$ cat config.mk
export PLATFORM = asap7
export DESIGN_NAME = fs_tracker
export DESIGN_NICKNAME = d
export VERILOG_FILES = /design/src/rtl/fs_tracker.sv
export SDC_FILE = /design/constraint.sdc
export NUM_CORES = 1
export LEC_CHECK = 0
export BUFFER_PORTS_ARGS = -buffer_cell BUFx2_ASAP7_75t_R
export CORE_MARGIN = 1
export CORE_UTILIZATION = 56
export CORNER = TC
export DETAILED_ROUTE_END_ITERATION = 7
export PLACE_DENSITY = 0.79
export SLEW_MARGIN = 20
export SYNTH_ARGS = -nofsm -noshare
export SYNTH_HDL_FRONTEND = slang
export SYNTH_SLANG_ARGS = --single-unit
$ cat constraint.sdc
# times in ps, capacitances in fF
create_clock -name clk_256fs -period 304 [get_ports clk_256fs]
set_input_delay 45.6 -clock clk_256fs [delete_from_list [all_inputs] [get_ports clk_256fs]]
set_output_delay 45.6 -clock clk_256fs [all_outputs]
set_load 2 [all_outputs]
$ cat src/rtl/fs_tracker.sv
// Tracks a divided sample clock (clk_fs) in the clk_256fs domain: edge detection,
// period/phase measurement and a lock FSM that checks each period against NOMINAL_PERIOD.
module fs_tracker #(
   parameter int SYNC_STAGES    = 2,
   parameter int NOMINAL_PERIOD = 256,
   parameter int LOCK_COUNT     = 4,
   parameter int TIMEOUT        = 511
) (
   input  logic       clk_256fs,
   input  logic       rst,
   input  logic       clk_fs,
   output logic       fs_strobe,
   output logic [8:0] period,
   output logic [7:0] phase,
   output logic       locked,
   output logic       period_err,
   output logic [1:0] fsm_state,
   output logic [3:0] good_cnt
);

   typedef enum logic [1:0] {
      ST_UNLOCKED = 2'd0,
      ST_ACQUIRE  = 2'd1,
      ST_LOCKED   = 2'd2
   } state_t;

   localparam logic [8:0] NOM_CNT  = 9'(NOMINAL_PERIOD);
   localparam logic [8:0] TMO_CNT  = 9'(TIMEOUT);
   localparam logic [3:0] LOCK_CNT = 4'(LOCK_COUNT);
   localparam logic [8:0] CNT_MAX  = 9'h1FF;

   logic [SYNC_STAGES-1:0] sync_q, sync_d;
   logic                   hist_q, hist_d;
   logic                   strobe_q, strobe_d;
   logic [8:0]             cnt_q, cnt_d;
   logic [8:0]             period_q, period_d;
   logic                   seen_q, seen_d;
   state_t                 state_q, state_d;
   logic [3:0]             good_q, good_d;
   logic                   locked_q, locked_d;
   logic                   err_q, err_d;
   logic                   rise;

   always_comb begin
      sync_d   = {sync_q[SYNC_STAGES-2:0], clk_fs};
      hist_d   = sync_q[SYNC_STAGES-1];
      rise     = sync_q[SYNC_STAGES-1] & ~hist_q;
      strobe_d = rise;

      // cnt is 1 on the strobe cycle and saturates rather than wrapping
      if (rise) begin
         cnt_d = 9'd1;
      end else if (cnt_q == CNT_MAX) begin
         cnt_d = cnt_q;
      end else begin
         cnt_d = cnt_q + 9'd1;
      end

      // The first edge after reset only opens a period; it does not complete one
      seen_d   = seen_q | rise;
      period_d = (rise && seen_q) ? cnt_q : period_q;

      state_d = state_q;
      good_d  = good_q;
      err_d   = 1'b0;
      case (state_q)
         ST_UNLOCKED: begin
            if (rise) begin
               state_d = ST_ACQUIRE;
               good_d  = 4'd0;
            end
         end
         ST_ACQUIRE: begin
            if (rise) begin
               if (cnt_q == NOM_CNT) begin
                  good_d = good_q + 4'd1;
                  if (good_q + 4'd1 == LOCK_CNT) begin
                     state_d = ST_LOCKED;
                  end
               end else begin
                  good_d = 4'd0;
               end
            end else if (cnt_q == TMO_CNT) begin
               state_d = ST_UNLOCKED;
               good_d  = 4'd0;
            end
         end
         ST_LOCKED: begin
            if (rise) begin
               if (cnt_q != NOM_CNT) begin
                  state_d = ST_ACQUIRE;
                  good_d  = 4'd0;
                  err_d   = 1'b1;
               end
            end else if (cnt_q == TMO_CNT) begin
               state_d = ST_UNLOCKED;
               good_d  = 4'd0;
               err_d   = 1'b1;
            end
         end
         default: begin
            state_d = ST_UNLOCKED;
            good_d  = 4'd0;
         end
      endcase
      locked_d = (state_d == ST_LOCKED);
   end

   always_ff @(posedge clk_256fs or posedge rst) begin
      if (rst) begin
         sync_q   <= '0;
         hist_q   <= 1'b0;
         strobe_q <= 1'b0;
         cnt_q    <= 9'd0;
         period_q <= 9'd0;
         seen_q   <= 1'b0;
         state_q  <= ST_UNLOCKED;
         good_q   <= 4'd0;
         locked_q <= 1'b0;
         err_q    <= 1'b0;
      end else begin
         sync_q   <= sync_d;
         hist_q   <= hist_d;
         strobe_q <= strobe_d;
         cnt_q    <= cnt_d;
         period_q <= period_d;
         seen_q   <= seen_d;
         state_q  <= state_d;
         good_q   <= good_d;
         locked_q <= locked_d;
         err_q    <= err_d;
      end
   end

   assign fs_strobe  = strobe_q;
   assign period     = period_q;
   assign phase      = cnt_q[8] ? 8'hFF : cnt_q[7:0];
   assign locked     = locked_q;
   assign period_err = err_q;
   assign fsm_state  = state_q;
   assign good_cnt   = good_q;

endmodule

==> results of run 1 <==
registers in the layout, indices dropped and copies added, names as in the netlist:
signal      cells
good_cnt        4
locked          1
seen_q          1
cnt_q           9
fsm_state       1
sync_q          2
period_err      1
fs_strobe       1
hist_q          1
period          9
where the power goes:
| part | total, mW | switching, mW | internal, mW |
|---|---|---|---|
| Combinational | 0.0948 | 0.0481 | 0.0467 |
| Clock | 0.0586 | 0.0354 | 0.0231 |
| Sequential | 0.116 | 0.0108 | 0.105 |
| Total | 0.269 | 0.0943 | 0.175 |
final cells by class:
type / instances / area, um2 / area share (%)
inverter: 29 / 1.31 / 4.57
tap: 46 / 1.34 / 4.67
tie: 30 / 1.31 / 4.57
multi-input combinational: 94 / 9.90 / 34.4
sequential: 30 / 11.4 / 39.6
timing repair buffer: 39 / 2.99 / 10.4
clock buffer: 7 / 0.510 / 1.78
final timing paths:
| check | endpoint | slack (ps) | depth (start not counted) |
|---|---|---|---|
| max reg2reg | good_cnt[3] | 27 | 5 |
| min in group asynchronous | period[0] | 22 | 2 |
| min reg2reg | sync_q[1] | 46 | 1 |
| min | sync_q[0] | 10 | 2 |
| max in group asynchronous | cnt_q[0] | 197 | 3 |
| max | good_cnt[3] | 27 | 5 |
metrics by stage:
step	instance area (um2)	instances
after CTS	28.7	275
after floorplan	24.9	193
final	28.7	275
after detailed placement	28.2	267
after global routing	28.7	275
after global placement	28.2	267
critical path, cell delays in order, from the launching register on:
cell and delay [ps]:
DFFASRHQNx1 78, AND3x1 43, AND4x1 42, AND2x2 30, AND5x1 43, AO221x1 21
cell families after synthesis:
kind of cell	count (synthesis)	share of synthesized area (%)
XOR/XNOR	4	2.72
flip-flops	30	48.2
buffers and inverters	39	9.64
other	1	0.185
AND/OR/NAND/NOR	57	22.4
AO/OA/AOI/OAI	33	16.9
layer usage:
layer / part of all wire [%] / wire [um] / vias up / GRT usage [%]
M6: 0 / 0 / 0 / 0
M1: - / - / 641 / -
M2: 37 / 158 / 908 / 16.7
M3: 49 / 207 / 123 / 15.7
M7: 0 / 0 / - / 0
M4: 9.5 / 40 / 23 / 3.04
M5: 3.6 / 15 / 0 / 2.75
layout by cell type, fill, tap and decap left out, drive strengths merged:
cell	instances
OR4	2
AO211	1
AOI21	2
OR2	2
BUF	46
XNOR2	2
DFFASRHQN	30
OA31	1
NAND2	21
OR5	1
NAND3	1
AO21	4
OAI21	1
AND4	5
AND5	1
NOR2	6
AO32	4
TIEHI	30
INV	29
OA211	4
AND3	7
AOI211	1
OA21	11
OR3	7
AND2	4
AO221	4
XOR2	2
timing repair:
| item | CTS | global route |
|---|---|---|
| hold buffers | 1 | 0 |
| setup buffers | 0 | 0 |
| hold endpoints to repair | 1 | 0 |
==> metrics.md, run 1 <==
| Metric | Value |
|---|---|
| Status | `completed` |
| Inserted Clock Buffers | `5` |
| I/O Buffers | `28` |
| Worst Setup End Kind | `register` |
| Pin count of the biggest net entering global routing | `17` |
| Worst r2r src | `cnt_q[2]` |
| Per-cell routed wire length | `~1.5 um` |
| NumNets Final | `232` |
| Fin worst setup slack | `approximately 27 ps` |
| Placement Setup Slack | `33.0 ps` |
| Maximum fanout along the worst path | `5` |
| WP data required | `between 300 and 400 ps` |
| CTS tree | `built` |
| Clock sink total | `30` |
| Vias in the first global route | `1545` |
| Share of the synthesized area in the top cell type | `approximately half` |
| Pwr dens | `about 9400 nW/um2` |
| Synth-to-Final Area Change | `21.8%` |
| Root Driver | `BUFx2` |
| Core box area | `around 40 um2` |
| Most common cell in the netlist | `DFFASRHQNx1` |
| Syn_area_per_cell | `0.144 um2` |
| First-pass DRT Iterations | `4` |
| Cell variety after synth | `33` |
| Share of cells above drive strength 1 | `roughly a third` |
| Die height | `roughly 8.5 um` |
| Area contributors post-synth | `DFFASRHQNx1, NAND2x1, INVx1` |
| Residual DRC | `0` |
| Max VDD drop | `just over 3 mV` |
| Headroom to the max-slew limit | `around 61%` |
| Global router's overall resource usage | `slightly below 8%` |
| Reg clk slew, reported paths | `26 ps` |
| Antenna diodes | `0` |
| Tcrit/Tclk final | `between 90% and 100%` |
| Dpl hpwl | `~340 um` |
| Startpoint Class | `register` |
| # setup viols final | `0` |
| I/O pin total | `29` |
| Die area | `~72 um2` |
| Most area-hungry cell type in the Yosys netlist | `DFFASRHQNx1` |
| Clk Latency, worst-skew pair | `roughly 49 ps` |
| Leakage | `20.3 nW` |
| Hold Crit Start | `clk_fs` |
| Wire length of the first global-routing pass | `between 600 and 700 um` |
| Max Slew Vio Count | `0` |
| Post-CTS sizing | `0` |
| Setup Crit Path Kind | `reg -> reg` |
| Async set-or-reset flop fraction in the synthesized netlist | `100%` |
| Antenna-violating nets left | `0` |
| Routed vias/inst | `roughly 6.2` |
| Overflow after GRT | `0` |
| Cell area after synthesis | `approximately 24 um2` |
| Tot Pwr | `around 0.27 mW` |
| Final Skew | `4.30 ps` |
| Routability Congestion | `~0.54` |
| Final count of hold timing violations | `0` |
| Total Wirelength | `between 400 and 500 um` |
| Top cells by count, synth | `DFFASRHQNx1, INVx1, NAND2x1` |
| Yosys warns | `1` |
| Seq cells post-synth | `30` |
| Sequential share of the synthesized area | `between 40% and 50%` |
| H-tree depth | `2` |
| Post-Synthesis Cells | `about 160` |
| Fmax | `between 3000 and 4000 MHz` |
| Slew @ Worst Pin | `approximately 130 ps` |
| Row count | `23` |
| Final Util | `72.0%` |
| Hold Path Class | `in -> reg` |
| Initial core utilization | `around three fifths` |
| Die width | `about 8.5 um` |
| Setup crit start | `cnt_q[2]` |
| Initial drt markers | `44` |
| Hold WS | `10.3 ps` |
| CP arrival | `308 ps` |
| DR vias | `between 1500 and 2000` |
| Fill count | `215` |
| Maxcap violations | `0` |
| Unrepaired setup endpoints after global routing | `no` |
| Clock Tree Buf Depth | `2` |
| Most used DFF post-synth | `DFFASRHQNx1` |
| Setup_tns | `0 ps` |
| Tmin final | `roughly 280 ps` |
No activity file was read; power rests on OpenSTA's default activity.
==> run 2, diff against run 1 <==
RECOVER_POWER = 100   (was unset)
==> run 2 against run 1 <==
Net effect:
- worst setup slack got worse by 3.8 ps
- utilization decreased by 0.18 points
- first-iteration DRC count shrank 9.1%
- clock skew fell by 0.089 ps
- flip-flop and latch count did not move
- sequential power barely moved
- power is 0.11% lower
- sequential share of layout area rose by 0.10 points
==> metrics.md, run 2 (same netlist as run 1, synthesis figures left out) <==
| Metric | Value |
|---|---|
| Antenna diodes | `0 (unchanged)` |
| Internal reg-to-reg setup slack | `23 ps (-4 ps)` |
| Unrepaired setup endpoints after global routing | `no` |
| Clock Tree Buf Depth | `2 (unchanged)` |
| Row count | `23 (unchanged)` |
| Routability Congestion | `0.540 (unchanged)` |
| Hold WS | `10.2 ps (-0.136 ps)` |
| Sequential Power Share | `43.0% (about the same)` |
| DR vias | `1690 (-0.29%)` |
| Wire length of the first global-routing pass | `682 um (unchanged)` |
| Comb pwr share | `35.2% (about the same)` |
| P_sw | `0.0943 mW (about the same)` |
| Clock network power share | `21.8% (about the same)` |
| Maxcap violations | `0 (unchanged)` |
| NumNets Final | `232 (unchanged)` |
| WP data required | `335 ps (about the same)` |
| Headroom to the max-slew limit | `60.7% (about the same)` |
| Max Slew Vio Count | `0 (unchanged)` |
| Initial drt markers | `40 (-9.1%)` |
| Routed vias/inst | `6.15 (-0.29%)` |
| # setup viols final | `0 (unchanged)` |
| CTS tree | `built` |
| Synth-to-Final Area Change | `21.5%` |
| Reg clk slew, reported paths | `26 ps (about the same)` |
| Clk Latency, worst-skew pair | `49 ps (about the same)` |
| Overflow after GRT | `0 (unchanged)` |
| Switching share of total power | `35.1% (about the same)` |
| First-pass DRT Iterations | `2 (-2)` |
| CP arrival | `312 ps (+4 ps)` |
| Residual DRC | `0 (unchanged)` |
| I/O pin total | `29 (unchanged)` |
| Dpl hpwl | `337 um (unchanged)` |
| Fmax | `3560 MHz (-1.4%)` |
| Per-cell routed wire length | `1.54 um (+0.24%)` |
| H-tree depth | `2 (unchanged)` |
| Max VDD drop | `3.06 mV (about the same)` |
| Share of cells above drive strength 1 | `33.2% (-0.87 points)` |
| Worst Setup End Kind | `register` |
| Initial core utilization | `59.1% (unchanged)` |
| Pin count of the biggest net entering global routing | `17 (unchanged)` |
| Slew @ Worst Pin | `126 ps (-0.117 ps)` |
| Tmin final | `281 ps (+3.82 ps)` |
| Leakage | `20.1 nW (-1.0%)` |
| Startpoint Class | `register` |
| Clock sink total | `30 (unchanged)` |
| Internal power | `0.175 mW (-0.14%)` |
| Final count of hold timing violations | `0 (unchanged)` |
| Most common cell after layout, fill and taps aside | `BUFx2` |
| Total Wirelength | `423 um (+0.24%)` |
| Antenna-violating nets left | `0 (unchanged)` |
| Status | `completed` |
| Setup Crit Path Kind | `reg -> reg` |
| Hold Path Class | `in -> reg` |
| I/O Buffers | `28 (unchanged)` |
| Post-route cell area | `28.7 um2 (-0.25%)` |
| Core box area | `39.9 um2 (unchanged)` |
| Die height | `8.49 um (unchanged)` |
| Final Skew | `4.21 ps (-0.0891 ps)` |
| Pwr dens | `9380 nW/um2 (+0.14%)` |
| Setup_tns | `0 ps (unchanged)` |
| Cell Area, Placed | `28.2 um2 (unchanged)` |
| Root Driver | `BUFx2` |
| Postcts setup bufs | `0 (unchanged)` |
| Most frequent cells in the layout | `BUFx2, DFFASRHQNx1, TIEHIx1` |
| Die width | `8.49 um (unchanged)` |
| Tcrit/Tclk final | `92.5% (+1.3 points)` |
| Global router's overall resource usage | `7.76% (unchanged)` |
| Vias in the first global route | `1545 (unchanged)` |
| Inserted Clock Buffers | `5 (unchanged)` |
| Maximum fanout along the worst path | `6 (+1)` |
| Die area | `72.1 um2 (unchanged)` |
[run 2: changes by cell type in the layout (fill, tap and decap cells not counted)]
cell / delta
BUFx2: +3
INVx2: -2
INVx1: +2
BUFx3: -3
[run 2: metrics by stage]
step	setup WS, ps	cells	total power [mW]	util, %
finish	22.9	275	0.269	71.8
global route	17.1	275	0.278	71.8
CTS	28.2	275	0.271	72.0
detailed placement	33.0	267	0.213	70.6
global placement	38.2	267	0.212	70.6
floorplan	36.3	193	0.187	-
[run 2: final timing paths]
| kind | startpoint | to | cells past startpoint |
|---|---|---|---|
| worst min register to register | sync_q[0] | sync_q[1] | 1 |
| worst max register to register | fsm_state[0] | good_cnt[3] | 5 |
| max in group asynchronous | rst | cnt_q[0] | 3 |
| min in group asynchronous | rst | period[0] | 2 |
| worst max-delay path | fsm_state[0] | good_cnt[3] | 5 |
| worst min-delay path | clk_fs | sync_q[0] | 2 |
[run 2: per-layer routing]
metal,up-vias,global-route usage (%),wire length (um)
M1,641,-,-
M2,912,16.7,161
M3,114,15.7,208
M4,23,3.04,38
M5,0,2.75,14
M6,0,0,0
M7,-,0,0
[run 2: worst max-delay path, cell delays in order, from the launching register on]
cell and delay [ps]:
DFFASRHQNx1 82, INVx1 40, AND4x1 46, AND2x2 31, AND5x1 43, AO221x1 21
[run 2: power groups by stage]
stage / combinational [mW] / sequential (mW) / clock, mW
floorplan: 0.0688 / 0.118 / 0
global placement: 0.0938 / 0.118 / 0
detailed placement: 0.0947 / 0.119 / 0
CTS: 0.0954 / 0.116 / 0.0596
global route: 0.0989 / 0.116 / 0.0631
finish: 0.0945 / 0.116 / 0.0587
[run 2: repair_timing]
item / CTS / global route
gates resized for setup: 0 / 0
endpoints found under the hold margin: 1 / 0
hold buffers: 1 / 0
[run 2: layout make-up]
| cell class | instances | area (um2) |
|---|---|---|
| Clock buffer | 7 | 0.510 |
| Fill cell | 219 | 11.2 |
| Tie cell | 30 | 1.31 |
| Multi-Input combinational cell | 94 | 9.90 |
| Sequential cell | 30 | 11.4 |
| Timing Repair Buffer | 39 | 2.95 |
| Inverter | 29 | 1.28 |
| Tap cell | 46 | 1.34 |
==> run 3, diff against run 2 <==
ABC_AREA = 1   (was unset)
CORE_UTILIZATION = 57   (was 56)
PLACE_DENSITY = 0.8   (was 0.79)
==> run 3 against run 2 <==
Net effect:
- global-route usage shrank 0.52 points
- sequential power down 6%
- via count decreased by 1.5%
- synthesized cell count grew 10%
- wire length shrank 2.1%
==> metrics.md, run 3 <==
| Metric | Value |
|---|---|
| Status | `completed` |
| Routed vias/inst | `5.68 (-7.6%)` |
| Crit-path slowest cell | `DFFASRHQNx1` |
| Max Slew Vio Count | `0 (unchanged)` |
| Setup Crit Path Kind | `reg -> reg` |
| Wire length of the first global-routing pass | `700 um (+2.6%)` |
| Pin count of the biggest net entering global routing | `31 (+14)` |
| Most used DFF post-synth | `DFFASRHQNx1` |
| WP data required | `338 ps (+2 ps)` |
| Area contributors post-synth | `DFFASRHQNx1, NOR2x1, AO21x1` |
| Async set-or-reset flop fraction in the synthesized netlist | `100% (unchanged)` |
| Hold Path Class | `in -> reg` |
| Syn_area_per_cell | `0.140 um2 (-2.5%)` |
| I/O Buffers | `28 (unchanged)` |
| Pwr dens | `8700 nW/um2 (-7.3%)` |
| H-tree depth | `2 (unchanged)` |
| Global router's overall resource usage | `7.24% (-0.52 points)` |
| Most frequent cells in the layout | `BUFx2, INVx1, DFFASRHQNx1, TIEHIx1, NOR2x1` |
| Headroom to the max-slew limit | `51.1% (-9.5 points)` |
| NumNets Final | `248 (+6.9%)` |
| Seq cells post-synth | `30 (unchanged)` |
| Final Util | `70.8% (-1.0 points)` |
| Die area | `75.2 um2 (+4.4%)` |
| Root Driver | `BUFx2` |
| Maxcap violations | `0 (unchanged)` |
| Fmax | `3620 MHz (+1.8%)` |
| Antenna-violating nets left | `0 (unchanged)` |
| Worst-path cell chain | `NOR2x1 > NAND2x2 > NOR2x2 > AO21x2 > OA21x2 > NOR2x2` |
| Cell variety after synth | `26 (-21%)` |
| Tmin final | `276 ps (-5.10 ps)` |
| Maximum fanout along the worst path | `6 (unchanged)` |
| Synth-to-Final Area Change | `20.1%` |
| Sequential Power Share | `41.0% (-2.0 points)` |
| Leakage | `21.8 nW (+8.4%)` |
| Worst r2r src | `cnt_q[0]` |
| Row count | `24 (+4.3%)` |
| Dpl hpwl | `323 um (-4.2%)` |
| Die height | `8.67 um (+2.2%)` |
| Clock Tree Buf Depth | `2 (unchanged)` |
| Per-cell routed wire length | `1.41 um (-8.1%)` |
| First-pass DRT Iterations | `3 (+1)` |
| Share of the synthesized area in the top cell type | `44.8% (-3.4 points)` |
| Cell area after synthesis | `25.4 um2 (+7.6%)` |
| Overflow after GRT | `0 (unchanged)` |
| Yosys warns | `1 (unchanged)` |
| Antenna diodes | `0 (unchanged)` |
| Fin worst setup slack | `28.0 ps (+5.10 ps)` |
| Worst Setup End Kind | `register` |
| Cell Area, Placed | `29.8 um2 (+6.0%)` |
| Initial core utilization | `59.0% (-0.14 points)` |
| Clock network power share | `31.3% (+9.5 points)` |
| Routability Congestion | `0.511 (-5.5%)` |
| P_sw | `0.0943 mW (about the same)` |
| Hold WS | `8.02 ps (-2.17 ps)` |
| Top cells by count, synth | `INVx1, DFFASRHQNx1, NOR2x1` |
| Most common cell after layout, fill and taps aside | `BUFx2` |
| Inserted Clock Buffers | `5 (unchanged)` |
| Die width | `8.67 um (+2.2%)` |
| Sequential share of the synthesized area | `44.8% (-3.4 points)` |
| DR vias | `1664 (-1.5%)` |
| Reg2reg path depth | `6 (+1)` |
| # setup viols final | `0 (unchanged)` |
| Hold Crit Start | `clk_fs` |
| Vias in the first global route | `1574 (+1.9%)` |
| Core box area | `43.0 um2 (+7.9%)` |
| Fill count | `264 (+21%)` |
| Post-route cell area | `30.5 um2 (+6.4%)` |
| Final Skew | `4.32 ps (+0.105 ps)` |
| Clk Latency, worst-skew pair | `50 ps (about the same)` |
| Placement Setup Slack | `40.8 ps (+7.79 ps)` |
| Cell family with most CP delay | `simple AND/OR/NAND/NOR gates` |
| Final count of hold timing violations | `0 (unchanged)` |
| Startpoint Class | `register` |
| Hold endpoint | `sync_q[0]` |
| Switching share of total power | `35.6% (+0.50 points)` |
| Initial drt markers | `25 (-38%)` |
| Placed Cells | `285 (+6.7%)` |
| CP arrival | `309 ps (-3 ps)` |
| Finished Layout Cells | `293 (+6.5%)` |
| Max VDD drop | `1.94 mV (-37%)` |
| Post-CTS sizing | `0 (unchanged)` |
| Slowest Stage Delay on Critical Path | `82 ps (about the same)` |
| Slew @ Worst Pin | `156 ps (+30.6 ps)` |
| Clock sink total | `30 (unchanged)` |
| Residual DRC | `0 (unchanged)` |
| Critical R2R Capture | `cnt_q[7]` |
| Tcrit/Tclk final | `90.8% (-1.7 points)` |
| Critical Path Stages | `6 (+1)` |
| Bufs and invs on worst path | `0 (-1)` |
| I/O pin total | `29 (unchanged)` |
| Cell mode on critical path | `NOR2x2` |
| CTS tree | `built` |
| Tot Pwr | `0.265 mW (-1.4%)` |
| Share of cells above drive strength 1 | `26.5% (-6.7 points)` |
| Hold depth | `2 (unchanged)` |
| Comb pwr share | `27.7% (-7.5 points)` |
| Total Wirelength | `414 um (-2.1%)` |
| Setup_tns | `0 ps (unchanged)` |
| Most area-hungry cell type in the Yosys netlist | `DFFASRHQNx1` |
| Unrepaired setup endpoints after global routing | `no` |
| Post-Synthesis Cells | `181 (+10%)` |
| Most common cell in the netlist | `INVx1` |
| Internal power | `0.171 mW (-2.1%)` |
| Internal reg-to-reg setup slack | `28 ps (+5 ps)` |
| Reg clk slew, reported paths | `29 ps (+3 ps)` |
==> run 3: cell count changes in the layout (fill, tap and decap cells not counted), moves of 6 or more <==
cell,before,now
BUFx3,7,1
OR3x1,7,1
AO21x1,3,18
OAI21x1,1,10
NOR2x1,5,24
==> run 3: worst max-delay path by stage <==
| stage | start | slack (ps) | endpoint |
|---|---|---|---|
| 2_1_floorplan | cnt_q[0] | 55 | good_cnt[3] |
| 3_3_place_gp | cnt_q[0] | 49 | good_cnt[3] |
| 3_5_place_dp | cnt_q[0] | 41 | good_cnt[3] |
| 4_1_cts | cnt_q[0] | 37 | cnt_q[7] |
| 5_1_grt | cnt_q[0] | 16 | cnt_q[5] |
| 6_report | cnt_q[0] | 28 | cnt_q[7] |
==> run 3: per-layer routing <==
layer	GRT usage, %	wire (um)	vias to the layer above	share of wire (%)
M7	0	0	-	0
M6	0	0	0	0
M5	2.32	12	0	2.9
M4	2.81	36	18	8.7
M3	15.3	220	82	53
M2	14.8	144	908	35
M1	-	-	656	-
==> run 3: what timing repair did <==
| action | in CTS | in global routing |
|---|---|---|
| setup buffers | 0 | 0 |
| endpoints found under the hold margin | 1 | 0 |
| hold buffers | 1 | 0 |
==> run 3: kinds of logic after synthesis <==
kind of cell / after synthesis / share of synthesized area, %
flip-flops: 30 / 44.8
AND/OR/NAND/NOR: 63 / 26.5
other: 1 / 0.172
buffers and inverters: 40 / 8.73
XOR/XNOR: 1 / 0.632
AO/OA/AOI/OAI: 46 / 19.2
==> run 3: power by group through the flow <==
stage	Combinational, mW	Sequential (mW)	Clock [mW]
finish	0.0733	0.109	0.0830
floorplan	0.0617	0.109	0
global placement	0.0732	0.112	0
detailed placement	0.0740	0.112	0
global route	0.0773	0.110	0.0872
CTS	0.0745	0.109	0.0837
==> run 3: area by class of cell <==
cell class	instances	area, um2	area share, %
timing repair buffer	34	2.49	8.18
clock buffer	7	0.773	2.53
inverter	34	1.50	4.93
multi-input combinational	110	11.6	38.2
tie	30	1.31	4.30
tap	48	1.40	4.59
sequential	30	11.4	37.3
